<file path="src/rtl/multi_edge_detect.sv">
// Multi-channel edge detector: per-channel synchroniser, stable-count debounce, mode-selected edge pulse and sticky flag.
// Latency: SYNC_STAGES + DEBOUNCE_CYCLES clocks from a clean input step to level/edge_pulse/sticky.
// Backpressure: none; pulses are single-cycle, toggling faster than the debounce window is filtered rather than queued.
module multi_edge_detect #(
    parameter int CHANNELS        = 4,
    parameter int SYNC_STAGES     = 2,
    parameter int DEBOUNCE_CYCLES = 4
) (
    input  logic                clk,
    input  logic                rst,
    input  logic [CHANNELS-1:0] signal,
    input  logic [1:0]          mode,
    input  logic [CHANNELS-1:0] clr,
    output logic [CHANNELS-1:0] level,
    output logic [CHANNELS-1:0] edge_pulse,
    output logic                edge_any,
    output logic [CHANNELS-1:0] sticky
);

    // A one-cycle window still needs a 1-bit counter that is never incremented.
    localparam int               CNT_W    = (DEBOUNCE_CYCLES > 1) ? $clog2(DEBOUNCE_CYCLES) : 1;
    localparam logic [CNT_W-1:0] CNT_LAST = CNT_W'(DEBOUNCE_CYCLES - 1);

    localparam logic [1:0] MODE_RISE = 2'b00;
    localparam logic [1:0] MODE_FALL = 2'b01;
    localparam logic [1:0] MODE_BOTH = 2'b10;

    logic [CHANNELS-1:0] sync_q [SYNC_STAGES];
    logic [CHANNELS-1:0] syn;
    logic [CNT_W-1:0]    cnt_q   [CHANNELS];
    logic [CNT_W-1:0]    cnt_nxt [CHANNELS];
    logic [CHANNELS-1:0] level_nxt;
    logic [CHANNELS-1:0] accept;
    logic [CHANNELS-1:0] pulse_nxt;
    logic                rise_en;
    logic                fall_en;

    always_ff @(posedge clk) begin
        if (rst) begin
            for (int s = 0; s < SYNC_STAGES; s++) begin
                sync_q[s] <= '0;
            end
        end else begin
            sync_q[0] <= signal;
            for (int s = 1; s < SYNC_STAGES; s++) begin
                sync_q[s] <= sync_q[s-1];
            end
        end
    end

    assign syn = sync_q[SYNC_STAGES-1];

    // A deviation must persist for DEBOUNCE_CYCLES consecutive samples; any return to level restarts it.
    always_comb begin
        rise_en   = (mode == MODE_RISE) || (mode == MODE_BOTH);
        fall_en   = (mode == MODE_FALL) || (mode == MODE_BOTH);
        level_nxt = level;
        accept    = '0;
        for (int i = 0; i < CHANNELS; i++) begin
            cnt_nxt[i] = '0;
            if (syn[i] != level[i]) begin
                if (cnt_q[i] == CNT_LAST) begin
                    level_nxt[i] = syn[i];
                    accept[i]    = 1'b1;
                end else begin
                    cnt_nxt[i] = cnt_q[i] + CNT_W'(1);
                end
            end
        end
        pulse_nxt = accept & ((level_nxt & {CHANNELS{rise_en}}) |
                              (~level_nxt & {CHANNELS{fall_en}}));
    end

    always_ff @(posedge clk) begin
        if (rst) begin
            level      <= '0;
            edge_pulse <= '0;
            edge_any   <= 1'b0;
            sticky     <= '0;
            for (int i = 0; i < CHANNELS; i++) begin
                cnt_q[i] <= '0;
            end
        end else begin
            level      <= level_nxt;
            edge_pulse <= pulse_nxt;
            edge_any   <= |pulse_nxt;
            // A new event in the same cycle as its clear must survive.
            sticky     <= (sticky & ~clr) | pulse_nxt;
            for (int i = 0; i < CHANNELS; i++) begin
                cnt_q[i] <= cnt_nxt[i];
            end
        end
    end

endmodule
</file>
<file path="config.mk">
export PLATFORM = asap7
export DESIGN_NAME = multi_edge_detect
export DESIGN_NICKNAME = d
export VERILOG_FILES = /design/src/rtl/multi_edge_detect.sv
export SDC_FILE = /design/constraint.sdc
export NUM_CORES = 1
export LEC_CHECK = 0
export BUFFER_PORTS_ARGS = -buffer_cell BUFx2_ASAP7_75t_R
export CAP_MARGIN = 20
export CORE_AREA = 2 2 7.5 7.7
export CORNER = BC
export DETAILED_ROUTE_END_ITERATION = 12
export DIE_AREA = 0 0 9.5 9.7
export PLACE_DENSITY = 0.85
export SYNTH_ARGS = -nofsm -noshare
export SYNTH_HDL_FRONTEND = slang
export SYNTH_SLANG_ARGS = --single-unit
</file>
<file path="constraint.sdc">
# times in ps, capacitances in fF
create_clock -name clk -period 330 [get_ports clk]
set_clock_uncertainty 20 [all_clocks]
set_input_delay 16.5 -clock clk [delete_from_list [all_inputs] [get_ports clk]]
set_output_delay 16.5 -clock clk [all_outputs]
set_load 3 [all_outputs]
</file>
==> insert_results.sql <==
INSERT INTO impl_metrics (metric_group, metric, value, unit) VALUES
('outcome', 'outcome', 'completed', ''),
('power_and_ir_drop', 'swShare', '0.2132', ''),
('die', 'ios', '25', ''),
('detailed_routing', 'drt_wl_total', '293', 'um'),
('worst_setup_path', 'worstReg2RegStart', 'sync_q[0][5]', ''),
('power_and_ir_drop', 'combPwrFrac', '0.074', ''),
('synthesis', 'netlist.top_cell.by_area', 'DFFHQNx1', ''),
('final_layout', 'postLayoutCellArea', '22.21', 'um2'),
('worst_setup_path', 'crit_arrival', '191', 'ps'),
('final_layout', 'num-fill-cells', '146', ''),
('detailed_routing', 'route.antenna.remaining_nets', '0', ''),
('place', 'dpl_cell_area', '19.19', 'um2'),
('power_and_ir_drop', 'net-switching-power', '54.14', 'uW'),
('die', 'die_x', '9.500', 'um'),
('power_and_ir_drop', 'power.internal', '199.8', 'uW'),
('power_and_ir_drop', 'power.clock.fraction', '0.392', ''),
('sta', 'tightest_slew', '72.21', 'ps'),
('worst_setup_path', 'path_max_fanout', '4', ''),
('clock_tree', 'cts.clk_slew.worst_paths', '20', 'ps'),
('die', 'floorplan.core_area', '29.16', 'um2'),
('clock_tree', 'clock_sink_count', '29', ''),
('clock_tree', 'clockBufferDepth', '2', ''),
('power_and_ir_drop', 'irDropWorstVdd', '6391', 'uV'),
('synthesis', 'synth_warnings', '1', ''),
('clock_tree', 'clock_tree_from_tritoncts', 'built', ''),
('detailed_routing', 'detail_route.wirelength.m2', '111', 'um'),
('synthesis', 'synth_top_area_share', '0.5128', ''),
('synthesis', 'mappedNetlistArea', '16.49', 'um2'),
('worst_setup_path', 'timing.setup.critical_path_class', 'reg -> reg', ''),
('global_route', 'grt_pass1_vias', '1096', ''),
('final_layout', 'insertedDiodeCount', '0', ''),
('synthesis', 'compound_gate_fraction_of_synth_area', '0.08576', ''),
('sta', 'final.setup.tns', '0', 'ps'),
('global_route', 'wire_length_of_the_first_global_routing_pass', '473', 'um'),
('power_and_ir_drop', 'power_leakage', '0.01382', 'uW'),
('clock_tree', 'cts_inserted_buffers', '5', ''),
('global_route', 'global_route.usage.total', '0.03905', ''),
('die', 'fp.dieArea', '92.15', 'um2'),
('worst_setup_path', 'critical_path.startpoint_type', 'register', ''),
('synthesis', 'post_synth_inst_count', '116', ''),
('place', 'finalWeightedCongestion', '0.4646', ''),
('sta', 'timing.max_slew.rel_slack', '0.7744', ''),
('worst_setup_path', 'worst_setup_path_end_kind', 'register', ''),
('sta', 'hold-worst-slack', '1.851', 'ps'),
('detailed_routing', 'wl_m4', '25', 'um'),
('global_route', 'grt_max_degree', '17', ''),
('clock_tree', 'clockRootBuffer', 'BUFx2', ''),
('detailed_routing', 'drt_pre_antenna_iters', '2', ''),
('worst_setup_path', 'worstPathRequired', '338', 'ps'),
('final_layout', 'final_layout_size_suffix_gt1_frac', '0.5200', ''),
('sta', 'setup_repair_after_global_routing_missed_its_margin', 'no', ''),
('synthesis', 'avgSynthCellArea', '0.1422', 'um2'),
('detailed_routing', 'top_signal_layer_used', 'M5', ''),
('detailed_routing', 'routed_wire_length_per_instance', '1.363', 'um'),
('worst_setup_path', 'rr_worst_depth', '7', ''),
('global_route', 'grt_overflow', '0', ''),
('worst_setup_path', 'r2r-end', 'sticky[1]', ''),
('detailed_routing', 'via_count', '1144', ''),
('die', 'placement_rows', '20', ''),
('clock_tree', 'clock_latency', '35', 'ps'),
('synthesis', 'synth_seq_cells', '29', ''),
('sta', 'final_min_period_over_clock_period', '0.5520', ''),
('clock_tree', 'cts-htree-levels', '2', ''),
('synthesis', 'net_count_synth', '128', ''),
('power_and_ir_drop', 'post-layout-total-power', '254.0', 'uW'),
('worst_setup_path', 'cp_slowest_stage_delay', '50', 'ps'),
('sta', 'hold_viol', '0', ''),
('final_layout', 'syn_to_final_growth', '34.66', '%'),
('detailed_routing', 'total_m3_wirelength_after_detailed_routing', '144', 'um'),
('synthesis', 'synth.area.top_cells', 'DFFHQNx1, NOR2x1, XOR2x2', ''),
('synthesis', 'synth-adder-area-share', '0', '');
==> power by group through the flow <==
stage / Clock, uW / Sequential (uW) / Combinational (uW)
2_1_floorplan: 0 / 141 / 8.87
3_3_place_gp: 0 / 141 / 12.3
3_5_place_dp: 0 / 141 / 12.5
4_1_cts: 101 / 136 / 18.7
5_1_grt: 104 / 136 / 19.4
6_report: 99.5 / 136 / 18.7
==> routing by layer <==
metal	GRT usage	up-vias
M5	0.01505	0
M7	0	-
M1	-	485
M2	0.07515	591
M3	0.07905	55
M4	0.02087	13
M6	0	0
==> critical path, delay by kind of cell, from the launching register on <==
kind                   cells  cell delay [ps]
AOI/OAI and AO/OA          2               31
DFF                        1               50
and+or+nand+nor            2               38
buffers and inverters      3               36
==> metrics by stage <==
| step | setup WS (ps) | cells | util |
|---|---|---|---|
| detailed placement | 156.6 | 177 | 0.6580 |
| global placement | 158.7 | 177 | 0.6580 |
| finish | 147.9 | 215 | 0.7615 |
| floorplan | 158.4 | 116 | - |
| CTS | 151.5 | 215 | 0.7615 |
| global route | 143.8 | 215 | 0.7615 |
==> worst min-delay path by stage <==
stage / from / to / slack (ps) / cells past startpoint
6_report: mode[1] / edge_pulse[2] / 2 / 4
5_1_grt: mode[1] / edge_pulse[2] / 1 / 4
4_1_cts: mode[1] / edge_pulse[2] / 1 / 4
3_5_place_dp: signal[3] / sync_q[0][3] / 10 / 2
3_3_place_gp: signal[2] / sync_q[0][2] / 10 / 2
2_1_floorplan: signal[0] / sync_q[0][0] / -1 / 1
==> cells in the mapped netlist <==
| master | number |
|---|---|
| AND2x2 | 4 |
| AND3x1 | 8 |
| AND4x2 | 1 |
| AO31x2 | 1 |
| BUFx2 | 3 |
| DFFHQNx1 | 29 |
| INVx1 | 20 |
| NAND2x1 | 4 |
| NOR2x1 | 15 |
| NOR2x2 | 1 |
| OA211x2 | 4 |
| OA21x2 | 7 |
| OR2x2 | 1 |
| OR3x4 | 1 |
| OR4x1 | 4 |
| OR4x2 | 1 |
| OR5x1 | 3 |
| XNOR2x1 | 1 |
| XOR2x2 | 8 |
==> area by class of cell <==
cell class | instances | area, um2 | share of cell area
Sequential cell | 29 | 8.456 | 0.3808
Multi-Input combinational cell | 64 | 6.940 | 0.3125
Timing Repair Buffer | 54 | 3.937 | 0.1773
Tap cell | 40 | 1.166 | 0.05253
Inverter | 20 | 0.8748 | 0.03940
Clock buffer | 8 | 0.8311 | 0.03743
==> sequential cells by signal (all words and copies together) (netlist names) <==
| signal | flops |
|---|---|
| cnt_q | 8 |
| sync_q | 8 |
| edge_pulse | 4 |
| level | 4 |
| sticky | 4 |
| edge_any | 1 |
==> kinds of logic (layout without fill, tap and decap cells) <==
logic type | after synthesis | after routing
xor+xnor | 9 | 9
simple gates | 43 | 43
compound gates | 12 | 12
buf+inv | 23 | 82
flops | 29 | 29
==> cell usage in the layout (no fill, tap or decap), types with 2 or more instances in the layout <==
master	synthesis	routed
NAND2x1	4	4
DFFHQNx1	29	29
OR5x1	3	3
OA211x2	4	4
AND3x1	8	8
BUFx4f	0	2
BUFx2	3	59
AND2x2	4	4
XOR2x2	8	8
OA21x2	7	7
NOR2x1	15	15
OR4x1	4	4
INVx1	20	20
==> what timing repair did <==
action                    in CTS  in global routing
hold endpoints to repair      17                  0
hold buffers                  30                  0
setup buffers                  0                  0
No activity file was read; power rests on OpenSTA's default activity.
